<file path="config.mk">
export PLATFORM = asap7
export DESIGN_NAME = tsc_sync_ctl
export DESIGN_NICKNAME = d
export VERILOG_FILES = /design/src/rtl/tsc_sync_ctl.sv
export SDC_FILE = /design/constraint.sdc
export NUM_CORES = 1
export LEC_CHECK = 0
export ABC_CLOCK_PERIOD_IN_PS = 715
export BUFFER_PORTS_ARGS = -buffer_cell BUFx2_ASAP7_75t_R
export CORE_MARGIN = 1
export CORE_UTILIZATION = 40
export CORNER = TC
export DETAILED_ROUTE_END_ITERATION = 7
export PLACE_DENSITY = 0.68
export SYNTH_ARGS = -nofsm -noshare
export SYNTH_HDL_FRONTEND = slang
export SYNTH_SLANG_ARGS = --single-unit
</file>
<file path="constraint.sdc">
# times in ps, capacitances in fF
create_clock -name clk -period 715 [get_ports clk]
set_input_delay 214.5 -clock clk [delete_from_list [all_inputs] [get_ports clk]]
set_output_delay 214.5 -clock clk [all_outputs]
set_load 5 [all_outputs]
</file>
<file path="src/rtl/tsc_sync_ctl.sv">
// tsc_sync_ctl: qualifies the GPS 1PPS, arms a TSC realignment, then tracks the
// phase error reported by the TSC PLL and forces a resync when it persists.
module tsc_sync_ctl #(
   parameter int unsigned PERIOD      = 200000000,
   parameter int unsigned TOL         = 1000,
   parameter int unsigned QUAL_CNT    = 3,
   parameter int unsigned PDIFF_LIMIT = 100,
   parameter int unsigned ERR_CNT     = 4
) (
   input  logic        clk,
   input  logic        rst_n,
   input  logic        gps_1pps,
   input  logic        gps_3dfix_d,
   input  logic        pll_trig,
   input  logic [31:0] pdiff_1pps,
   output logic        tsc_sync,
   output logic        pfd_resync,
   output logic        locked,
   output logic [2:0]  sync_state,
   output logic [15:0] resync_cnt
);

   localparam logic [2:0]  IDLE     = 3'd0;
   localparam logic [2:0]  QUALIFY  = 3'd1;
   localparam logic [2:0]  ARM      = 3'd2;
   localparam logic [2:0]  TRACK    = 3'd3;
   localparam logic [2:0]  HOLDOVER = 3'd4;

   localparam logic [31:0] WIN_LO    = 32'(PERIOD - TOL);
   localparam logic [31:0] WIN_HI    = 32'(PERIOD + TOL);
   localparam logic [31:0] TMO_VAL   = 32'(PERIOD + TOL + 1);
   localparam logic [15:0] QUAL_MAX  = 16'(QUAL_CNT);
   localparam logic [15:0] ERR_MAX   = 16'(ERR_CNT);
   localparam logic [32:0] PDIFF_MAX = 33'(PDIFF_LIMIT);

   logic        run;
   logic [31:0] ivl_cnt;
   logic        pps_seen;
   logic [15:0] good_cnt;
   logic [15:0] good_nxt;
   logic [15:0] err_cnt;
   logic [15:0] err_nxt;
   logic [15:0] resync_nxt;
   logic [2:0]  state_nxt;
   logic        trk_entry;
   logic        trk_entry_nxt;
   logic        pulse_good;
   logic        timeout;
   logic [32:0] pdiff_ext;
   logic [32:0] pdiff_mag;
   logic        phase_err;

   // Keep everything frozen for one edge after reset release
   always_ff @(posedge clk or negedge rst_n) begin
      if (!rst_n) run <= 1'b0;
      else        run <= 1'b1;
   end

   // Interval counter since the last pulse, and "a pulse was seen since IDLE" flag
   always_ff @(posedge clk or negedge rst_n) begin
      if (!rst_n) begin
         ivl_cnt  <= '0;
         pps_seen <= 1'b0;
      end else if (run) begin
         if (gps_1pps)            ivl_cnt <= 32'd1;
         else if (ivl_cnt != '1)  ivl_cnt <= ivl_cnt + 32'd1;
         pps_seen <= (sync_state != IDLE) && (pps_seen || gps_1pps);
      end
   end

   // Pulse classification, timeout and 33-bit phase-error magnitude
   always_comb begin
      pulse_good = pps_seen && (ivl_cnt >= WIN_LO) && (ivl_cnt <= WIN_HI);
      timeout    = !gps_1pps && (ivl_cnt == TMO_VAL);
      pdiff_ext  = {pdiff_1pps[31], pdiff_1pps};
      pdiff_mag  = pdiff_1pps[31] ? (~pdiff_ext + 33'd1) : pdiff_ext;
      phase_err  = pdiff_mag > PDIFF_MAX;
   end

   // Next-state and counter update; loss of fix overrides everything
   always_comb begin
      state_nxt     = sync_state;
      good_nxt      = good_cnt;
      err_nxt       = err_cnt;
      resync_nxt    = resync_cnt;
      trk_entry_nxt = 1'b0;
      if (!gps_3dfix_d) begin
         state_nxt = IDLE;
         good_nxt  = '0;
         err_nxt   = '0;
      end else begin
         case (sync_state)
            IDLE: begin
               state_nxt = QUALIFY;
               good_nxt  = '0;
               err_nxt   = '0;
            end
            QUALIFY: begin
               if (gps_1pps) begin
                  if (!pulse_good) begin
                     good_nxt = '0;
                  end else if (good_cnt + 16'd1 >= QUAL_MAX) begin
                     state_nxt = ARM;
                     good_nxt  = '0;
                  end else begin
                     good_nxt = good_cnt + 16'd1;
                  end
               end else if (timeout) begin
                  good_nxt = '0;
               end
            end
            ARM: begin
               if (gps_1pps) begin
                  state_nxt     = TRACK;
                  err_nxt       = '0;
                  trk_entry_nxt = 1'b1;
               end else if (timeout) begin
                  state_nxt = QUALIFY;
                  good_nxt  = '0;
               end
            end
            TRACK: begin
               if (timeout) begin
                  state_nxt = HOLDOVER;
                  err_nxt   = '0;
               end else if (pll_trig) begin
                  if (!phase_err) begin
                     err_nxt = '0;
                  end else if (err_cnt + 16'd1 >= ERR_MAX) begin
                     state_nxt = ARM;
                     err_nxt   = '0;
                     if (resync_cnt != 16'hFFFF) resync_nxt = resync_cnt + 16'd1;
                  end else begin
                     err_nxt = err_cnt + 16'd1;
                  end
               end
            end
            HOLDOVER: begin
               if (gps_1pps) begin
                  if (pulse_good) begin
                     state_nxt = TRACK;
                     err_nxt   = '0;
                  end else begin
                     state_nxt = QUALIFY;
                     good_nxt  = '0;
                  end
               end
            end
            default: begin
               state_nxt = IDLE;
               good_nxt  = '0;
               err_nxt   = '0;
            end
         endcase
      end
   end

   // State, counters and registered outputs derived from the next state
   always_ff @(posedge clk or negedge rst_n) begin
      if (!rst_n) begin
         sync_state <= IDLE;
         good_cnt   <= '0;
         err_cnt    <= '0;
         resync_cnt <= '0;
         trk_entry  <= 1'b0;
         tsc_sync   <= 1'b0;
         locked     <= 1'b0;
         pfd_resync <= 1'b0;
      end else if (run) begin
         sync_state <= state_nxt;
         good_cnt   <= good_nxt;
         err_cnt    <= err_nxt;
         resync_cnt <= resync_nxt;
         trk_entry  <= trk_entry_nxt;
         tsc_sync   <= (state_nxt == ARM);
         locked     <= (state_nxt == TRACK);
         pfd_resync <= trk_entry;
      end
   end

endmodule

</file>
### Yosys cells after proc, flatten, opt, wreduce, memory -nomap -nowiden

Cells that the tools add are included.

| word-level totals | value |
|---|---|
| latch bits | 0 |
| bits in writable memories | 0 |
| output and inout bits | 22 |
| bits of input ports | 37 |
| ROM bits | 0 |
| word-level logic and storage cells | 90 |
| bits in registers | 89 |
| memories kept | 0 |

| cells by class | value |
|---|---|
| eq/ne operators | 17 |
| multiply operators | 0 |
| reduce and logical (&&, ||, !) cells | 13 |
| shifts and indexed selects | 0 |
| muxes and demuxes | 37 |
| order comparisons | 5 |
| bitwise gates (word level) | 2 |
| add/sub/neg operators | 5 |
| div/mod/pow operators | 0 |

Operator list:

| kind | number |
|---|---|
| 2-to-1 mux 16 bit | 16 |
| one-hot mux 16 bit (4 select lines) | 2 |
| 2-to-1 mux 32 bit | 2 |
| adder 16 x 1 -> 16 bit (second input constant) | 3 |
| adder 33 x 1 -> 33 bit (second input constant) | 1 |
| greater-than comparator 33 x 7 -> 1 bit (second input constant) | 1 |
| 2-to-1 mux 3 bit | 11 |
| 2-to-1 mux 33 bit | 1 |
| inverter 33 bit | 1 |
| adder 32 x 1 -> 32 bit (second input constant) | 1 |
| equality test 32 x 28 -> 1 bit (second input constant) | 1 |
| >= comparator 32 x 28 -> 1 bit (second input constant) | 1 |
| <= comparator 32 x 28 -> 1 bit (second input constant) | 1 |
| != test 32 bit (second input constant) | 1 |
| >= comparator 16 x 2 -> 1 bit (second input constant) | 1 |
| >= comparator 16 x 3 -> 1 bit (second input constant) | 1 |
| != test 16 bit (second input constant) | 1 |
| != test 3 bit (second input constant) | 5 |
| one-hot mux 3 bit (5 select lines) | 1 |
| equality test 3 x 2 -> 1 bit (second input constant) | 4 |
| AND reduction 8 bit | 1 |
| AND reduction 6 bit | 1 |
| AND reduction 5 bit | 1 |
| logical AND 1 bit | 4 |
| other kinds (13) | 16 |

### Logic depth before layout (Yosys ltp)

Gate-level depths: netlist of run 1.

| depth | value |
|---|---|
| word-level depth | 10 |
| mapped depth | 12 |

### Worst setup path after synthesis of run 1

Ideal clock, no wire load.

| timing | value |
|---|---|
| kind | input to register |
| from | in pdiff_1pps[7] |
| to | reg resync_cnt[1] |
| cell stages on the path | 11 |
| required time | 686.9 ps |
| arrival | 583.9 ps |
| path slack | 102.9 ps |
| setup time | 28.1 ps |
| cells stage by stage | OR4x1 -> BUFx3 -> OR4x2 -> OA211x2 -> OR5x1 -> OR5x1 -> OR4x1 -> AND4x2 -> BUFx6f -> AND3x2 -> XNOR2x1 |

| between the ends | value |
|---|---|
| cells in the longest elaborated chain, start to end | 5 |

RTL lines:

| what | RTL line | RTL |
|---|---|---|
| start: declaration | 15 | `input logic [31:0] pdiff_1pps,` |
| inverter 33 bit | 76 | `pdiff_mag = pdiff_1pps[31] ? (~pdiff_ext + 33'd1) : pdiff_ext;` |
| adder 33 x 1 -> 33 bit | 76 |  |
| 2-to-1 mux 33 bit (*) | 76 |  |
| greater-than comparator 33 x 7 -> 1 bit (*) | 77 | `phase_err = pdiff_mag > PDIFF_MAX;` |
| AND reduction 8 bit (no source line) (*) | - |  |
| end signal: assignment | 173 | `resync_cnt <= resync_nxt;` |
| end: declaration | 20 | `output logic [15:0] resync_cnt` |

Mark *: on every way between the ends. The rest lies on a longest branch, timed or not.
A chain may end at the register's enable or synchronous reset.

### Worst setup path after layout of run 1

| timing | value |
|---|---|
| from | in pdiff_1pps[3] |
| to | reg resync_cnt[14] |

The elaborated chain is that of the path after synthesis.

==> impl_metrics.csv, run 1 <==
group,metric,value,unit
run_status,status,"finished, final reports clean",
timing,setup_viol,0,
grt,grt_remaining_overflow,0,
clocking,cts_root_buf,"BUFx4",
timing,setup_tns,0,ps
timing,relSlewSlack,0.2054,
clocking,clock-sinks,75,
grt,grt_pass1_wl,2416,um
detailed_routing,wl_per_cell,1.885,um
clocking,cts_setup_buffers,0,
finish,n_antenna_cell,0,
detailed_routing,firstDrtPassIters,4,
finish,stdcell_count,782,
placement,io_buffers,58,
setup_path,timing.rr.end,"good_cnt[1]",
detailed_routing,detail_route.iter0.violations,123,
hold_path,holdPathStages,1,
yosys,syn_avg_cell_area,0.1357,um2
die,dieArea,245.5,um2
pwr,power,219.9,uW
clocking,cts_tree,"built",
die,start_util,0.4069,
yosys,synth_warnings,1,
clocking,clock_path_buffers,2,
detailed_routing,route.m4.wl,127,um
yosys,async_flop_share,1.000,
placement,gp_congestion,0.5742,
hold_path,min_to,"ivl_cnt[15]",
job,drv_cap,0,
detailed_routing,viasPerCell,7.130,
placement,dp_slack,59.24,ps
die,rows,50,
yosys,syn_inst,551,
hold_path,hold_path.class,"reg2reg",
pwr,power_density,2561,mW/mm2
hold_path,hold_start,"ivl_cnt[15]",
die,die_h,15.67,um
timing,fmax,1684,MHz
yosys,post_synth_instance_area,74.75,um2
clocking,worstSkewPairLatency,64,ps
timing,tightest_slew,254.3,ps
timing,setup_ws,121.3,ps
detailed_routing,drt-m2-wl,569,um
die,die_w,15.67,um
finish,area_delta_synth_final,14.90,%
yosys,ys.flop_type,"DFFASRHQNx1",
yosys,ys_ff_latch,75,
detailed_routing,ant_nets,0,
clocking,htreeDepth,3,
timing,min_period,593.7,ps
setup_path,start_kind,"primary input",
clocking,cts_hold_buf,0,
pwr,peakVddDrop,0.0008050,V
die,ioPinCount,59,
grt,track_usage,0.07399,
timing,fin_crit_sh,0.8303,
detailed_routing,drc,0,
yosys,synth.distinct_cells,40,
detailed_routing,vias,5576,
placement,dpl.cell_count,766,
grt,grt_pass1_vias,5235,
die,core_area,183.7,um2
setup_path,worstReg2RegStart,"ivl_cnt[28]",
setup_path,ff2ff_path_depth,7,
clocking,cts_resized,0,
setup_path,reg2reg_slack,255,ps
setup_path,end_kind,"flop",
timing,finalHoldViolCount,0,
clocking,clk_pin_slew_worst_paths,25,ps
yosys,yosysSeqAreaShare,0.3803,
clocking,cts-buffers-inserted,9,
grt,grt_max_degree,76,
detailed_routing,drt_wl_total,1474,um
finish,drive_above_1_share,0.2522,
detailed_routing,m3WireLength,718,um
setup_path,crit_type,"in2reg",
timing,skew,4.662,ps
setup_path,worstPathArrival,639,ps
finish,fin_nets,714,
placement,hpwl,1126,um
timing,drv_slew,0,
setup_path,worstPathRequired,761,ps
setup_path,critPathMaxFanout,17,
detailed_routing,topRoutingLayerUsed,"M5",
pwr,p_leak,60.75,nW
timing,rsz0062_at_grt,"false",
[cell usage in the layout (no fill, tap or decap), types with 8 or more instances in the layout]
cell	count
AOI21x1	8
OR5x1	20
NAND2x1	32
DFFASRHQNx1	75
OR4x1	28
XNOR2x1	8
NOR3x1	9
OR2x2	24
NOR2x1	34
XOR2x2	9
INVx1	61
AND3x1	42
AND4x1	17
AND2x2	17
BUFx2	58
OA21x2	13
OR3x1	32
TIEHIx1	76
OAI21x1	18
AO21x1	23
BUFx4	9
XNOR2x2	10
[power by group]
| group | internal, mW | total (mW) | switching [mW] |
|---|---|---|---|
| logic | 0.0166 | 0.0406 | 0.0240 |
| registers | 0.0815 | 0.0876 | 0.00606 |
| clock network | 0.0461 | 0.0917 | 0.0456 |
| total | 0.144 | 0.220 | 0.0757 |
[critical path: stages]
cell and delay [ps]:
BUFx2 20, OR5x1 52, OR4x2 70, OA211x2 46, OR5x1 44, OR5x1 47, OR4x1 39, AND4x2 42
AND4x1 30, XNOR2x2 30
[registers in the layout, summed over array words and instances (netlist names)]
signal,cells
pps_seen,1
resync_cnt,16
pfd_resync,1
tsc_sync,1
trk_entry,1
good_cnt,16
ivl_cnt,32
sync_state,3
err_cnt,2
run,1
locked,1
[cell families after synthesis]
logic type | Yosys count | share of synthesized area
AOI/OAI and AO/OA | 97 | 0.1541
xor gates and xnor gates | 27 | 0.05949
adders and majority gates | 1 | 0.001755
buffers and inverters | 84 | 0.06124
DFF | 75 | 0.3803
other | 1 | 0.0005851
and+or+nand+nor | 266 | 0.3425
[metal layers]
layer	vias up	GRT usage
M1	2139	-
M2	3081	0.1725
M3	302	0.1460
M4	54	0.01803
M5	0	0.02511
M6	0	0
M7	-	0
[stage by stage]
step                        util  instance area [um2]  hold WS (ps)
after floorplan                -                78.03         57.35
after global placement    0.4556                83.70         59.70
after detailed placement  0.4556                83.70         60.97
after CTS                 0.4675                85.89         60.08
after global routing      0.4675                85.89         61.72
final                     0.4675                85.89         59.31
[cell usage after synthesis, drive strengths merged (3+ instances only)]
| cell | n | area, um2 |
|---|---|---|
| OA31 | 4 | 0.8748 |
| OR2 | 24 | 2.100 |
| AO221 | 3 | 0.4374 |
| OA21 | 13 | 1.327 |
| AO22 | 5 | 0.6853 |
| XNOR2 | 18 | 3.003 |
| OAI21 | 18 | 2.100 |
| XOR2 | 9 | 1.443 |
| OR4 | 29 | 2.974 |
| OAI22 | 4 | 0.5832 |
| AND4 | 18 | 1.852 |
| NOR3 | 9 | 1.443 |
| OR5 | 20 | 2.333 |
| NAND2 | 32 | 2.799 |
| OA211 | 7 | 0.8165 |
| AO21 | 23 | 2.012 |
| BUF | 23 | 1.910 |
| OR3 | 32 | 2.799 |
| AND2 | 17 | 1.487 |
| AOI21 | 8 | 0.9331 |
| NOR2 | 34 | 2.974 |
| AND3 | 43 | 3.776 |
| DFFASRHQN | 75 | 28.43 |
| AND5 | 5 | 0.5832 |
| NAND3 | 3 | 0.4811 |
| AO32 | 6 | 0.6998 |
| INV | 61 | 2.668 |
[worst max path at each step]
stage          cells past startpoint           from             end
5_1_grt                           10  pdiff_1pps[3]  resync_cnt[14]
6_report                          10  pdiff_1pps[3]  resync_cnt[14]
3_5_place_dp                      10  pdiff_1pps[3]  resync_cnt[14]
3_3_place_gp                      10  pdiff_1pps[3]  resync_cnt[14]
2_1_floorplan                     11  pdiff_1pps[7]   resync_cnt[1]
4_1_cts                           10  pdiff_1pps[3]  resync_cnt[14]
[area by class of cell]
cell class	instances	area (um2)
fillers	927	97.82
multi-input cells	391	41.70
flip-flops and latches	75	28.43
repair buffers	63	4.666
tie cells	76	3.324
well taps	100	2.916
inverters	61	2.668
clock buffers	13	1.677
clock inverters	3	0.5103
Note: power is estimated with default switching activity, not from simulation.
==> run 2, diff against run 1 <==
ABC_AREA = 1   (was not set)
ABC_CLOCK_PERIOD_IN_PS = 554   (was 715)
PLACE_DENSITY = 0.67   (was 0.68)
clock period = 554 ps   (was 715 ps; I/O delays follow)
==> impl_metrics.csv, run 2 <==
group,metric,value,unit
grt,grt_pass1_vias,5592,
clocking,cts_hold_buf,0,
detailed_routing,viasPerCell,6.304,
pwr,power_density,2874,mW/mm2
setup_path,timing.rr.end,"ivl_cnt[26]",
placement,dp_slack,19.69,ps
yosys,synth_commonest_cells,"NOR2x1, INVx1, NAND2x1",
yosys,synth.most_common_cell,"NOR2x1",
yosys,synth.area.top_cells,"DFFASRHQNx1, NOR2x1, NAND2x1",
placement,hpwl,1233,um
yosys,yosysSeqAreaShare,0.3266,
finish,fin_area,98.95,um2
placement,dpl_cell_area,96.88,um2
pwr,peakVddDrop,0.001288,V
setup_path,worstReg2RegStart,"ivl_cnt[0]",
clocking,cts_tree,"built",
hold_path,min_to,"resync_cnt[5]",
placement,io_buffers,58,
yosys,syn_inst,688,
timing,drv_slew,0,
detailed_routing,firstDrtPassIters,4,
detailed_routing,wl_per_cell,1.641,um
finish,fin_nets,862,
clocking,cts_root_buf,"BUFx4",
detailed_routing,vias,5913,
clocking,clock-sinks,75,
pwr,power.internal,170.7,uW
finish,largestRegisters,"ivl_cnt (32), good_cnt (16), resync_cnt (16)",
detailed_routing,drc,0,
finish,top_register,"ivl_cnt",
placement,gp_congestion,0.5522,
pwr,clockPowerShare,0.369,
timing,rsz0062_at_grt,"false",
pwr,p_leak,73.45,nW
yosys,synth_warnings,1,
setup_path,worstPathArrival,506,ps
finish,drive_above_1_share,0.2241,
die,dieArea,280.6,um2
timing,setup_ws,92.94,ps
grt,grt_remaining_overflow,0,
detailed_routing,m3WireLength,737,um
timing,setup_tns,0,ps
pwr,switching_power,113.6,uW
hold_path,holdPathStages,1,
setup_path,reg2reg_slack,115,ps
die,start_util,0.4065,
timing,fin_crit_sh,0.8322,
timing,holdWs,54.72,ps
setup_path,start_kind,"primary input",
yosys,synth_top_area_frac,0.3266,
finish,final_cell_mix,"NOR2x1, INVx1, NAND2x1",
grt,grt_pass1_wl,2569,um
placement,dpl.cell_count,922,
die,core_area,214.2,um2
detailed_routing,ant_nets,0,
grt,track_usage,0.06882,
pwr,comb_power_share,0.250,
finish,n_antenna_cell,0,
yosys,synth.largest_area_cell,"DFFASRHQNx1",
yosys,async_flop_share,1.000,
timing,setup_viol,0,
finish,layout_commonest_cell,"NOR2x1",
clocking,clk_pin_slew_worst_paths,28,ps
run_status,status,"finished, final reports clean",
timing,min_period,461.1,ps
yosys,post_synth_instance_area,87.04,um2
clocking,cts_setup_buffers,0,
grt,grt_max_degree,42,
clocking,worstSkewPairLatency,67,ps
hold_path,hold_path.class,"reg2reg",
setup_path,ff2ff_path_depth,13,
yosys,ys_ff_latch,75,
setup_path,end_kind,"flop",
yosys,ys.flop_type,"DFFASRHQNx1",
finish,area_delta_synth_final,13.68,%
clocking,htreeDepth,3,
clocking,cts-buffers-inserted,9,
timing,fmax,2169,MHz
pwr,p_seq_frac,0.382,
die,die_h,16.75,um
detailed_routing,drt_wl_total,1539,um
timing,finalHoldViolCount,0,
pwr,switching_share,0.3994,
die,ioPinCount,59,
yosys,synth.distinct_cells,42,
finish,stdcell_count,938,
timing,tightest_slew,192.4,ps
timing,relSlewSlack,0.3989,
setup_path,critPathMaxFanout,29,
timing,skew,5.251,ps
clocking,cts_resized,0,
setup_path,crit_type,"in2reg",
clocking,clock_path_buffers,2,
die,die_w,16.75,um
detailed_routing,drt-m2-wl,653,um
die,rows,54,
hold_path,hold_start,"resync_cnt[5]",
finish,largest_reg_flops,32,
setup_path,worstPathRequired,599,ps
detailed_routing,detail_route.iter0.violations,98,
job,drv_cap,0,
detailed_routing,route.m4.wl,100,um
yosys,syn_avg_cell_area,0.1265,um2
## run 2: logic make-up (layout without fill, tap and decap cells)
group           count (synthesis)  in the layout  share of synthesized area
compound gates                131            131                     0.1650
xor+xnor                       39             39                    0.07236
buf+inv                       120            187                    0.07420
flops                          75             75                     0.3266
other cells                     1             76                  0.0005025
simple gates                  322            322                     0.3613
## run 2: power groups by stage
stage / Sequential (mW) / Combinational, mW / Clock [mW]
floorplan: 0.111 / 0.0552 / 0
global placement: 0.112 / 0.0710 / 0
detailed placement: 0.112 / 0.0712 / 0
CTS: 0.109 / 0.0713 / 0.107
global route: 0.109 / 0.0751 / 0.112
finish: 0.109 / 0.0710 / 0.105
## run 2: worst max path at each step
| stage | to | cells after the start | slack [ps] | from |
|---|---|---|---|---|
| 2_1_floorplan | resync_cnt[4] | 15 | 65 | pdiff_1pps[1] |
| 4_1_cts | resync_cnt[1] | 16 | 94 | pdiff_1pps[1] |
| 3_3_place_gp | resync_cnt[1] | 17 | 24 | pdiff_1pps[5] |
| 5_1_grt | resync_cnt[1] | 17 | 79 | pdiff_1pps[5] |
| 3_5_place_dp | resync_cnt[9] | 16 | 20 | pdiff_1pps[1] |
| 6_report | resync_cnt[1] | 17 | 93 | pdiff_1pps[5] |
## run 2: layer usage
layer	part of all wire	vias to the layer above	GRT usage
M1	-	2406	-
M7	0	-	0
M3	0.48	199	0.1331
M6	0	0	0
M2	0.42	3270	0.1668
M5	0.031	0	0.01945
M4	0.065	38	0.01780
## run 2: final cells by class
class,count,area [um2]
fillers,1152,115.2
multi-input cells,492,52.11
flip-flops and latches,75,28.43
repair buffers,67,5.190
inverters,104,4.680
tie cells,76,3.324
well taps,108,3.149
clock buffers,10,1.094
clock inverters,6,0.9769
## run 2: worst max-delay path, cell delays in order
cell and delay, ps:
BUFx2 24, NOR2x2 23, NAND2x2 19, NOR2x2 19
NAND2x2 22, AOI21x1 17, XOR2x2 33, NAND2x1 16
NOR2x1 14, NAND2x1 18, NOR2x2 16, NAND3x2 20
NAND2x2 18, NOR2x2 12, BUFx10 33, NAND2x1 16
OAI21x1 10
## run 2: metrics by stage
stage | power [mW] | utilization
floorplan | 0.1658 | -
global placement | 0.1829 | 0.4524
detailed placement | 0.1831 | 0.4524
CTS | 0.2868 | 0.4621
global route | 0.2962 | 0.4621
finish | 0.2844 | 0.4621
